## src/rtl/alu_requester_pkg.sv

```systemverilog
// alu_requester_pkg: shared opcode, status and state types for the ALU requester.
package alu_requester_pkg;
    typedef enum logic [2:0] {NOP = 3'd0, ADD = 3'd1, AND = 3'd2, XOR = 3'd3, MUL = 3'd4} op_t;
    typedef enum logic [1:0] {OK = 2'd0, ILLEGAL = 2'd1, TIMEOUT = 2'd2} status_t;
    typedef enum logic [1:0] {IDLE = 2'd0, ISSUE = 2'd1, RESP = 2'd2} state_t;
    function automatic logic is_alu_op(op_t op);
        return op inside {ADD, AND, XOR, MUL};
    endfunction
endpackage

```

## src/rtl/alu_requester_if.sv

```systemverilog
// alu_requester_if: command, ALU start/done and response signals of the requester.
interface alu_requester_if;
    logic        cmd_valid;
    logic        cmd_ready;
    logic [2:0]  cmd_op;
    logic [7:0]  cmd_a;
    logic [7:0]  cmd_b;
    logic        start;
    logic [2:0]  op;
    logic [7:0]  A;
    logic [7:0]  B;
    logic        done;
    logic [15:0] result;
    logic        rsp_valid;
    logic        rsp_ready;
    logic [15:0] rsp_result;
    logic [1:0]  rsp_status;
    modport master (
        input  cmd_valid, cmd_op, cmd_a, cmd_b, done, result, rsp_ready,
        output cmd_ready, start, op, A, B, rsp_valid, rsp_result, rsp_status
    );
    modport slave (
        output cmd_valid, cmd_op, cmd_a, cmd_b, done, result, rsp_ready,
        input  cmd_ready, start, op, A, B, rsp_valid, rsp_result, rsp_status
    );
endinterface

```

## src/rtl/alu_requester_timer.sv

```systemverilog
// alu_req_timer: counts start-high cycles; expired marks the last allowed cycle
// so start drops after exactly TIMEOUT_CKS cycles.
module alu_req_timer #(
    parameter int TIMEOUT_CKS = 8
) (
    input  logic clk,
    input  logic reset,
    input  logic i_clear,
    input  logic i_enable,
    output logic o_expired
);
    localparam int W = $clog2(TIMEOUT_CKS + 1);
    logic [W-1:0] r_count;
    always_ff @(posedge clk) begin
        if (reset || i_clear) r_count <= '0;
        else if (i_enable) r_count <= r_count + W'(1);
    end
    assign o_expired = i_enable && (r_count == W'(TIMEOUT_CKS - 1));
endmodule

```

## src/rtl/alu_requester.sv

```systemverilog
// alu_requester: issues one command at a time to the ALU over start/done and
// returns the captured result with a status on a valid/ready response port.
module alu_requester
    import alu_requester_pkg::*;
#(
    parameter int TIMEOUT_CKS = 8
) (
    input  logic                   clk,
    input  logic                   reset,
    alu_requester_if.master        bus,
    output logic                   o_stray_done
);
    state_t      r_state;
    logic        r_cmd_ready;
    logic        r_start;
    logic [2:0]  r_op;
    logic [7:0]  r_a;
    logic [7:0]  r_b;
    logic        r_rsp_valid;
    logic [15:0] r_rsp_result;
    status_t     r_rsp_status;
    logic        r_stray_done;
    logic        w_accept;
    logic        w_issue;
    logic        w_expired;
    assign w_accept = (r_state == IDLE) && r_cmd_ready && bus.cmd_valid;
    assign w_issue  = (r_state == ISSUE);
    alu_req_timer #(.TIMEOUT_CKS(TIMEOUT_CKS)) u_timer (
        .clk       (clk),
        .reset     (reset),
        .i_clear   (w_accept),
        .i_enable  (w_issue),
        .o_expired (w_expired)
    );
    always_ff @(posedge clk) begin
        if (reset) begin
            r_state      <= IDLE;
            r_cmd_ready  <= 1'b1;
            r_start      <= 1'b0;
            r_op         <= '0;
            r_a          <= '0;
            r_b          <= '0;
            r_rsp_valid  <= 1'b0;
            r_rsp_result <= '0;
            r_rsp_status <= OK;
            r_stray_done <= 1'b0;
        end else begin
            r_stray_done <= bus.done && !r_start;
            case (r_state)
                IDLE: if (w_accept) begin
                    r_op        <= bus.cmd_op;
                    r_a         <= bus.cmd_a;
                    r_b         <= bus.cmd_b;
                    r_cmd_ready <= 1'b0;
                    if (is_alu_op(op_t'(bus.cmd_op))) begin
                        r_start <= 1'b1;
                        r_state <= ISSUE;
                    end else begin
                        r_rsp_valid  <= 1'b1;
                        r_rsp_result <= '0;
                        r_rsp_status <= (bus.cmd_op == NOP) ? OK : ILLEGAL;
                        r_state      <= RESP;
                    end
                end
                // done takes priority over a timeout on the same edge
                ISSUE: if (bus.done || w_expired) begin
                    r_start      <= 1'b0;
                    r_rsp_valid  <= 1'b1;
                    r_rsp_result <= bus.done ? bus.result : 16'h0000;
                    r_rsp_status <= bus.done ? OK : TIMEOUT;
                    r_state      <= RESP;
                end
                RESP: if (bus.rsp_ready) begin
                    r_rsp_valid <= 1'b0;
                    r_cmd_ready <= 1'b1;
                    r_state     <= IDLE;
                end
                default: r_state <= IDLE;
            endcase
        end
    end
    assign bus.cmd_ready  = r_cmd_ready && !reset;
    assign bus.start      = r_start;
    assign bus.op         = r_op;
    assign bus.A          = r_a;
    assign bus.B          = r_b;
    assign bus.rsp_valid  = r_rsp_valid;
    assign bus.rsp_result = r_rsp_result;
    assign bus.rsp_status = r_rsp_status;
    assign o_stray_done   = r_stray_done;
endmodule

```

## src/flat_wrapper.sv

```systemverilog
// flat-port wrapper written by rule: the top's interface ports become plain ports
module alu_requester_flat import alu_requester_pkg::*;
#(
    parameter int TIMEOUT_CKS = 8
)
  (clk, reset, o_stray_done, bus_cmd_valid, bus_cmd_op, bus_cmd_a, bus_cmd_b, bus_done, bus_result, bus_rsp_ready, bus_cmd_ready, bus_start, bus_op, bus_A, bus_B, bus_rsp_valid, bus_rsp_result, bus_rsp_status);
  alu_requester_if bus_i ();
  input  logic clk;
  input  logic reset;
  output logic o_stray_done;
  input wire logic [$bits(bus_i.cmd_valid)-1:0] bus_cmd_valid;
  input wire logic [$bits(bus_i.cmd_op)-1:0] bus_cmd_op;
  input wire logic [$bits(bus_i.cmd_a)-1:0] bus_cmd_a;
  input wire logic [$bits(bus_i.cmd_b)-1:0] bus_cmd_b;
  input wire logic [$bits(bus_i.done)-1:0] bus_done;
  input wire logic [$bits(bus_i.result)-1:0] bus_result;
  input wire logic [$bits(bus_i.rsp_ready)-1:0] bus_rsp_ready;
  output wire logic [$bits(bus_i.cmd_ready)-1:0] bus_cmd_ready;
  output wire logic [$bits(bus_i.start)-1:0] bus_start;
  output wire logic [$bits(bus_i.op)-1:0] bus_op;
  output wire logic [$bits(bus_i.A)-1:0] bus_A;
  output wire logic [$bits(bus_i.B)-1:0] bus_B;
  output wire logic [$bits(bus_i.rsp_valid)-1:0] bus_rsp_valid;
  output wire logic [$bits(bus_i.rsp_result)-1:0] bus_rsp_result;
  output wire logic [$bits(bus_i.rsp_status)-1:0] bus_rsp_status;
  assign bus_i.cmd_valid = bus_cmd_valid;
  assign bus_i.cmd_op = bus_cmd_op;
  assign bus_i.cmd_a = bus_cmd_a;
  assign bus_i.cmd_b = bus_cmd_b;
  assign bus_i.done = bus_done;
  assign bus_i.result = bus_result;
  assign bus_i.rsp_ready = bus_rsp_ready;
  assign bus_cmd_ready = bus_i.cmd_ready;
  assign bus_start = bus_i.start;
  assign bus_op = bus_i.op;
  assign bus_A = bus_i.A;
  assign bus_B = bus_i.B;
  assign bus_rsp_valid = bus_i.rsp_valid;
  assign bus_rsp_result = bus_i.rsp_result;
  assign bus_rsp_status = bus_i.rsp_status;
  alu_requester #(.TIMEOUT_CKS(TIMEOUT_CKS)) u_core (.clk(clk), .reset(reset), .bus(bus_i), .o_stray_done(o_stray_done));
endmodule
```

## config.mk

```make
export PLATFORM = asap7
export DESIGN_NAME = alu_requester_flat
export DESIGN_NICKNAME = d
export VERILOG_FILES = /design/src/rtl/alu_requester_pkg.sv /design/src/rtl/alu_requester_if.sv /design/src/rtl/alu_requester_timer.sv /design/src/rtl/alu_requester.sv /design/src/flat_wrapper.sv
export SDC_FILE = /design/constraint.sdc
export NUM_CORES = 1
export LEC_CHECK = 0
export ABC_AREA = 1
export BUFFER_PORTS_ARGS = -buffer_cell BUFx2_ASAP7_75t_R
export CAP_MARGIN = 20
export CORE_MARGIN = 0.75
export CORE_UTILIZATION = 40
export CORNER = BC
export DETAILED_ROUTE_END_ITERATION = 12
export HOLD_SLACK_MARGIN = 12.0
export PLACE_DENSITY = 0.66
export SYNTH_ARGS = -nofsm -noshare
export SYNTH_HDL_FRONTEND = slang
export SYNTH_SLANG_ARGS = --single-unit
```

## constraint.sdc

```tcl
# times in ps, capacitances in fF
create_clock -name clk -period 370 [get_ports clk]
set_input_delay 74 -clock clk [delete_from_list [all_inputs] [get_ports clk]]
set_output_delay 74 -clock clk [all_outputs]
set_load 2 [all_outputs]
```

==> flow_summary.yaml, run 1 <==
outcome:
  status: "finished, final reports clean"
floorplanning:
  core_region_area_um2: 79.9
  die_width_um: 10.5
  io-pin-count: 81
  die_area_um2: 110
  row_count: 33
  start_util_pct: 40.6
  die_h_um: 10.5
clocking:
  cts.sinks: 47
  cts_resized: 0
  clkTransAtPathRegs_ps: 32
  cts_made_buffers: 5
  h-tree-depth: 2
  cts_tree: "done"
  post-cts-setup-buffers: 0
  cts_hold_buf: 0
  clk_latency_ps: 41
  root_buffer: "BUFx2"
  clockBufferDepth: 2
route:
  drt_wl_total_um: 574
  vias: 2268
  avgRoutedWirePerCell_um: 1.42
  routed_via_density: 5.63
  drcViolationCount: 0
  drt_iter0_markers: 20
  firstDrtPassIters: 2
  final_antenna_net_count: 0
timing:
  fmax_mhz: 4270
  finalCriticalPeriod_ps: 234
  slew_headroom_pct: 53.3
  finalSetupViolCount: 0
  drv_slew: 0
  fin_crit_sh_pct: 63.3
  skew_ps: 3.52
  tightest_slew_ps: 149
  tns_ps: 0
  hold_violations: 0
  whs_ps: 38.6
  rsz0062_at_grt: "false"
worst_setup_path:
  worst_ep_arrival_time_ps: 160
  crit_buf_inv: 2
  rrSetupSlack_ps: 153
  cp_common_cell: "BUFx2"
  start_kind: "primary input"
  regToRegEndpoint: "u_core.bus.op[2]"
  cp_max_fo: 23
  cp_cell_sequence: "BUFx2 > NOR2x1 > BUFx2"
  r2r_start: "u_core.r_state[1]"
  worstPathRequired_ps: 296
  cp_slowest_stage_delay_ps: 43
  end_kind: "primary output"
  cpMaxStageDelayCell: "BUFx2"
  r2r_cells: 5
  path_class: "in2out"
  cp_top_family: "buffers and inverters"
synth:
  ys_seq_area_share_pct: 42.3
  syn_nets: 300
  ys_seq_elements: 47
  syn_area_um2: 32.4
  synth_cells: 260
  synth_cell_type_count: 19
  yosysWarnings: 1
  avgSynthCellArea_um2: 0.125
global_routing:
  grt_pass1_vias: 2285
  gr-usage-all-layers_pct: 6.65
  grt.overflow.total: 0
  grt_max_degree: 24
  grt_pass1_wl_um: 955
flow_run:
  maxCapViolations: 0
finish:
  fin_nets: 376
  drive_gt1_share_pct: 41.8
  syn_to_final_growth_pct: 24.5
  diodes: 0
  post-route-util_pct: 50.5
  fin_area_um2: 40.3
  fin_cells: 403
min_path:
  hold_path.class: "reg2reg"
  worstHoldStart: "u_core.bus.rsp_valid"
  worstHoldPathCells: 1
  min_to: "u_core.bus.rsp_valid"
place:
  place_area_um2: 39.3
  io_buffers: 80
  gp_congestion: 0.528
  dp_hpwl_um: 445
  dp_cells: 395
power_and_ir_drop:
  irDropWorstVdd_v: 0.00347
  p_seq_share_pct: 43.3
  power.internal_mw: 0.379
  power_leakage_nw: 24.0
  p_switching_mw: 0.189
  p_sw_share_pct: 33.3
  p_comb_share_pct: 33.6
  clockPowerShare_pct: 23.0
  power_density_mw_per_mm2: 14100
==> through the flow <==
stage / setup slack [ps] / power [mW]
after floorplan: 161 / 0.404
after global placement: 106 / 0.447
after detailed placement: 104 / 0.447
after CTS: 135 / 0.572
after global routing: 131 / 0.587
final: 136 / 0.568
==> how the worst max path moves through the flow <==
stage	endpoint	cells after the start	from	slack [ps]
after floorplan	bus_cmd_ready	3	reset	161
after global placement	u_core.u_timer.r_count[0]	4	reset	106
after detailed placement	u_core.u_timer.r_count[1]	4	reset	104
after CTS	bus_cmd_ready	3	reset	135
after global routing	bus_cmd_ready	3	reset	131
final	bus_cmd_ready	3	reset	136
==> routing by layer <==
metal / global-route usage (%) / routed length (um) / vias to the layer above
M7: 0 / 0 / -
M6: 0 / 0 / 0
M5: 3.03 / 36 / 0
M4: 2.57 / 42 / 44
M3: 12.4 / 260 / 102
M2: 14.7 / 235 / 1161
M1: - / - / 961
==> power groups by stage <==
| stage | Clock (mW) | Combinational (mW) | Sequential, mW |
|---|---|---|---|
| after global routing | 0.137 | 0.202 | 0.248 |
| after global placement | 0 | 0.193 | 0.254 |
| after detailed placement | 0 | 0.193 | 0.254 |
| after floorplan | 0 | 0.151 | 0.253 |
| final | 0.131 | 0.191 | 0.246 |
| after CTS | 0.132 | 0.193 | 0.246 |
==> layout make-up <==
type                    instances  area, um2
inverters                      55       2.45
clock buffers                   8       1.04
repair buffers                 82       6.01
multi-input cells             145       15.2
fillers                       456       39.5
well taps                      66       1.92
flip-flops and latches         47       13.7
==> cell families (layout without fill, tap and decap cells) <==
group	Yosys count	after routing	share of synthesized area, %
compound gates	87	87	29.4
buf+inv	68	145	10.7
simple gates	55	55	16.1
flops	47	47	42.3
xor+xnor	3	3	1.49
==> worst register-to-register path: stages (launching register included) <==
cell and delay, ps:
DFFHQNx1 60, AND2x2 31, NAND2x1 8, BUFx3 24
INVx1 54, OA21x2 31
==> Yosys cell counts <==
cell type	count	area [um2]
INVx1	54	2.36
DFFHQNx1	47	13.7
OA21x2	39	3.98
NAND2x1	27	2.36
AOI21x1	24	2.80
OAI21x1	20	2.33
BUFx2	12	0.875
NOR2x1	10	0.875
AND3x1	6	0.525
AND2x2	5	0.437
NAND3x1	4	0.642
AO21x1	3	0.262
XOR2x2	3	0.481
AOI22x1	1	0.146
BUFx6f	1	0.146
INVx4	1	0.0875
NAND2x2	1	0.146
NOR2x2	1	0.146
OR2x2	1	0.0875
==> sequential cells by signal (all words and copies together), names as in the netlist, 2 cells and up <==
name,cells
u_core.bus.rsp_result,16
u_core.bus.A,8
u_core.bus.B,8
u_core.r_state,2
u_core.bus.rsp_status,2
u_core.u_timer.r_count,4
u_core.bus.op,3
==> cells in the final DEF (no fill, tap or decap) <==
cell type,n
NOR2x1,10
NOR2x2,1
BUFx4f,2
BUFx24,1
AND3x1,6
DFFHQNx1,47
OA21x2,39
BUFx3,2
AOI22x1,1
OR2x2,1
NAND2x2,1
AND2x2,5
OAI21x1,20
XOR2x2,3
INVx1,54
AO21x1,3
NAND2x1,27
NAND3x1,4
INVx4,1
AOI21x1,24
BUFx2,85
Note: power is estimated with default switching activity, not from simulation.
==> inputs of run 2 (changes only) <==
--- a/config.mk
+++ b/config.mk
@@ -5,7 +5,7 @@
 export SDC_FILE = /design/constraint.sdc
 export NUM_CORES = 1
 export LEC_CHECK = 0
-export ABC_AREA = 1
+export ABC_AREA = 0
 export BUFFER_PORTS_ARGS = -buffer_cell BUFx2_ASAP7_75t_R
 export CAP_MARGIN = 20
 export CORE_MARGIN = 0.75
@@ -13,7 +13,7 @@
 export CORNER = BC
 export DETAILED_ROUTE_END_ITERATION = 12
 export HOLD_SLACK_MARGIN = 12.0
-export PLACE_DENSITY = 0.66
+export PLACE_DENSITY = 0.7
 export SYNTH_ARGS = -nofsm -noshare
 export SYNTH_HDL_FRONTEND = slang
 export SYNTH_SLANG_ARGS = --single-unit
==> constraint.sdc (replaced) <==
# times in ps, capacitances in fF
create_clock -name clk -period 200 [get_ports clk]
set_input_delay 40 -clock clk [delete_from_list [all_inputs] [get_ports clk]]
set_output_delay 40 -clock clk [all_outputs]
set_load 2 [all_outputs]
==> flow_summary.yaml, run 2 <==
route:
  routed_via_density: 5.95
  drt_iter0_markers: 73
  drt-m2-wl_um: 205
  drt_wl_total_um: 544
  firstDrtPassIters: 3
  avgRoutedWirePerCell_um: 1.48
  drcViolationCount: 0
  dr_wl_m3_um: 247
  vias: 2183
  final_antenna_net_count: 0
  dr_wl_m4_um: 59
timing:
  whs_ps: 19.2
  hold_violations: 0
  tns_ps: 0
  fmax_mhz: 5410
  finalSetupViolCount: 0
  skew_ps: 4.69
  tightest_slew_ps: 83.7
  fin_crit_sh_pct: 92.4
  slew_headroom_pct: 73.8
  setup_ws_ps: 15.2
  rsz0062_at_grt: "false"
  finalCriticalPeriod_ps: 185
  drv_slew: 0
clocking:
  cts.sinks: 47
  clockBufferDepth: 2
  cts_tree: "done"
  root_buffer: "BUFx2"
  post-cts-setup-buffers: 0
  h-tree-depth: 2
  cts_made_buffers: 5
  clk_latency_ps: 42
  clkTransAtPathRegs_ps: 32
finish:
  largest_reg_flops: 16
  final_common_cell: "BUFx2"
  mostFrequentLayoutCells: "BUFx2 (103), INVx1 (47), DFFHQNx1 (47), OA211x2 (20), AO32x1 (17)"
  fin_nets: 346
  drive_gt1_share_pct: 50.8
  syn_to_final_growth_pct: 31.0
  post-route-util_pct: 54.3
  diodes: 0
power_and_ir_drop:
  p_switching_mw: 0.229
  power_leakage_nw: 22.2
  power_density_mw_per_mm2: 21800
  totalPowerFinal_mw: 0.800
  p_comb_share_pct: 24.0
  irDropWorstVdd_v: 0.00419
  p_sw_share_pct: 28.5
  power.internal_mw: 0.572
  clockPowerShare_pct: 24.5
  p_seq_share_pct: 51.5
worst_setup_path:
  crit_buf_inv: 1
  path_class: "reg2reg"
  end_kind: "flip-flop"
  start_kind: "flip-flop"
  cp_max_fo: 16
  cp_top_family: "simple AND/OR/NAND/NOR gates"
  worst_ep_arrival_time_ps: 217
  worstPathRequired_ps: 232
  cp_slowest_stage_delay_ps: 60
  cpMaxStageDelayCell: "DFFHQNx1"
  cp_cell_sequence: "INVx2 > AND2x2 > AND3x1 > AO32x1"
synth:
  synth_area_leaders: "DFFHQNx1 (49%), OA211x2 (8.3%), INVx1 (7.3%)"
  synthTopCellsByCount: "DFFHQNx1 (47), INVx1 (47), OA211x2 (20)"
  ys_seq_elements: 47
  synth_top_area_share_pct: 48.8
  synthFlopType: "DFFHQNx1"
  avgSynthCellArea_um2: 0.133
  synth_cell_type_count: 28
  async_flop_share_pct: 0
  syn_nets: 251
  yosysWarnings: 1
  synth_cells: 211
  synth_area_leader_cell: "DFFHQNx1"
  ys_seq_area_share_pct: 48.8
  syn_area_um2: 28.1
global_routing:
  grt.overflow.total: 0
  grt_pass1_wl_um: 906
  grt_max_degree: 40
  gr-usage-all-layers_pct: 7.09
  grt_pass1_vias: 2127
flow_run:
  maxCapViolations: 0
floorplanning:
  core_region_area_um2: 67.8
  die_h_um: 9.88
  row_count: 30
  start_util_pct: 41.4
  die_width_um: 9.88
  die_area_um2: 97.6
  io-pin-count: 81
place:
  io_buffers: 80
  dp_hpwl_um: 399
  gp_congestion: 0.534
  place_ws_ps: 19.0
min_path:
  hold_path.class: "in2reg"
outcome:
  status: "finished, final reports clean"
[run 2: cell types whose count changed after synthesis, moves of 6 or more]
cell | before | now
OR2x2 | 1 | 16
OAI21x1 | 20 | 2
AOI21x1 | 24 | 2
INVx1 | 54 | 47
OA21x2 | 39 | 0
AO32x1 | 0 | 17
NOR2x1 | 10 | 4
NAND2x1 | 27 | 8
BUFx2 | 12 | 6
OA211x2 | 0 | 20
[run 2: final cells by class]
| type | instances | area [um2] |
|---|---|---|
| clock inverters | 2 | 0.175 |
| multi-input cells | 102 | 10.9 |
| clock buffers | 6 | 0.598 |
| flip-flops and latches | 47 | 13.7 |
| repair buffers | 101 | 7.46 |
| well taps | 60 | 1.75 |
| fillers | 354 | 31.0 |
| inverters | 49 | 2.17 |
[run 2: cells by family (layout without fill, tap and decap cells)]
kind of cell | count (synthesis) | count (layout) | share of synthesized area [%]
xor+xnor | 2 | 2 | 1.14
simple gates | 51 | 51 | 16.7
buf+inv | 62 | 158 | 12.3
compound gates | 49 | 49 | 21.1
flops | 47 | 47 | 48.8
[run 2: what timing repair did]
action | in CTS | in global routing
hold buffers | 18 | 0
resized for setup | 0 | 0
endpoints found under the setup margin | 0 | 0
endpoints found under the hold margin | 20 | 0
[run 2: worst paths after layout]
kind                         endpoint  cells after the start  slack [ps]               from
max          u_core.bus.rsp_result[9]                      4          15  u_core.r_state[0]
min                  u_core.bus.op[0]                      2          19      bus_cmd_op[0]
max reg2reg  u_core.bus.rsp_result[9]                      4          15  u_core.r_state[0]
min reg2reg       u_core.o_stray_done                      1          42   u_core.bus.start
[run 2: per-layer routing]
| layer | up-vias | part of all wire, % | global-route usage [%] |
|---|---|---|---|
| M1 | 896 | - | - |
| M2 | 1087 | 38 | 14.9 |
| M3 | 148 | 45 | 13.5 |
| M4 | 52 | 11 | 3.06 |
| M5 | 0 | 5.9 | 3.20 |
| M6 | 0 | 0 | 0 |
| M7 | - | 0 | 0 |
[run 2: stage by stage]
step                std cells  cell area (um2)
finish                    367             36.8
global route              367             36.8
CTS                       367             36.8
detailed placement        341             34.7
global placement          341             34.7
floorplan                 211             28.1
[run 2: power groups by stage]
stage	Sequential (mW)	Combinational (mW)	Clock, mW
2_1_floorplan	0.423	0.140	0
3_3_place_gp	0.426	0.184	0
3_5_place_dp	0.426	0.185	0
4_1_cts	0.412	0.194	0.200
5_1_grt	0.414	0.203	0.211
6_report	0.412	0.192	0.196
==> inputs of run 3 (changes only) <==
==> constraint.sdc (replaced) <==
# times in ps, capacitances in fF
create_clock -name clk -period 200 [get_ports clk]
set_input_delay 0 -clock clk [delete_from_list [all_inputs] [get_ports clk]]
set_output_delay 0 -clock clk [all_outputs]
set_load 2 [all_outputs]
==> flow_summary.yaml, run 3 (synthesis gave the netlist of run 2 again) <==
worst_setup_path:
  end_kind: "flip-flop"
  worst_ep_arrival_time_ps: 219
  r2r_start: "u_core.r_state[1]"
  cp-startpoint: "u_core.r_state[1]"
  path_class: "reg2reg"
  start_kind: "flip-flop"
  worstPathRequired_ps: 233
  cp_max_fo: 16
clocking:
  cts.sinks: 47
  clk_latency_ps: 40
  clkTransAtPathRegs_ps: 30
  h-tree-depth: 2
  cts_tree: "done"
  root_buffer: "BUFx2"
  clockBufferDepth: 2
  post-cts-setup-buffers: 0
  cts_made_buffers: 5
global_routing:
  gr-usage-all-layers_pct: 8.17
  grt_pass1_vias: 2670
  grt_pass1_wl_mm: 1.06
  grt_max_degree: 25
  grt.overflow.total: 0
timing:
  finalCriticalPeriod_ps: 186
  whs_ps: 13.3
  fin_crit_sh_pct: 93.1
  tightest_slew_ps: 80.3
  tns_ps: 0
  slew_headroom_pct: 74.9
  skew_ps: 3.85
  fmax_mhz: 5370
  drv_slew: 0
  rsz0062_at_grt: "false"
  finalSetupViolCount: 0
  hold_violations: 0
finish:
  diodes: 0
  fin_area_um2: 44.3
  fin_nets: 450
  post-route-util_pct: 65.4
  syn_to_final_growth_pct: 57.9
  largest_reg_flops: 16
  final_common_cell: "BUFx2"
  drive_gt1_share_pct: 63.2
  mostFrequentLayoutCells: "BUFx2 (205), INVx1 (47), DFFHQNx1 (47), OA211x2 (20), AO32x1 (17)"
place:
  io_buffers: 80
  gp_congestion: 0.533
  dp_hpwl_um: 410
  place_area_um2: 34.9
route:
  drt_wl_total_um: 681
  drt_iter0_markers: 66
  avgRoutedWirePerCell_um: 1.45
  drcViolationCount: 0
  vias: 2661
  firstDrtPassIters: 2
  final_antenna_net_count: 0
  routed_via_density: 5.66
outcome:
  status: "finished, final reports clean"
floorplanning:
  io-pin-count: 81
  die_h_um: 9.88
  die_area_um2: 97.6
  start_util_pct: 41.4
  row_count: 30
  core_region_area_um2: 67.8
  die_width_um: 9.88
power_and_ir_drop:
  totalPowerFinal_mw: 0.840
  irDropWorstVdd_v: 0.00466
  power_leakage_nw: 27.2
  power_density_mw_per_mm2: 18900
min_path:
  hold_path.class: "in2reg"
  worstHoldStart: "bus_cmd_op[2]"
flow_run:
  maxCapViolations: 0
-- run 3: cell count changes in the layout (fill, tap and decap cells not counted), sizes merged --
cell	before	now
BUF	107	212
INV	51	49
-- run 3: worst paths after layout --
path / to / slack, ps / cells after the start
worst max-delay path: u_core.bus.rsp_result[6] / 14 / 5
worst min-delay path: u_core.bus.start / 13 / 6
worst max register to register: u_core.bus.rsp_result[6] / 14 / 5
worst min register to register: u_core.bus.start / 44 / 1
-- run 3: cell type report --
type,count,area (um2)
fill,355,23.5
timing repair buffer,205,15.1
sequential,47,13.7
multi-input combinational,102,10.9
inverter,49,2.17
tap,60,1.75
clock buffer,7,0.714
-- run 3: critical path, stage by stage (launching register included) --
cell and delay (ps):
DFFHQNx1 45, BUFx3 20, AND2x2 23, AND3x1 44, AO32x1 29, BUFx2 14
-- run 3: stage by stage --
step           std cells  setup WS (ps)
3_3_place_gp         343           29.7
6_report             470           13.7
4_1_cts              452           16.2
3_5_place_dp         343           28.6
5_1_grt              470           7.82
2_1_floorplan        211           36.3
-- run 3: timing repair --
action | 4_1_cts | 5_1_grt
resized for setup | 0 | 0
hold buffers | 102 | 18
endpoints found under the hold margin | 43 | 17
-- run 3: routing by layer --
layer | vias to the layer above | global-route usage (%) | wire length (um)
M3 | 150 | 17.9 | 354
M6 | 0 | 0 | 0
M2 | 1351 | 15.8 | 245
M7 | - | 0 | 0
M5 | 0 | 3.03 | 30
M4 | 57 | 2.73 | 51
M1 | 1103 | - | -
-- run 3: where the power goes --
part / switching, mW / internal, mW
Sequential: 0.0138 / 0.398
Clock: 0.110 / 0.0800
Combinational: 0.107 / 0.132
Total: 0.230 / 0.610
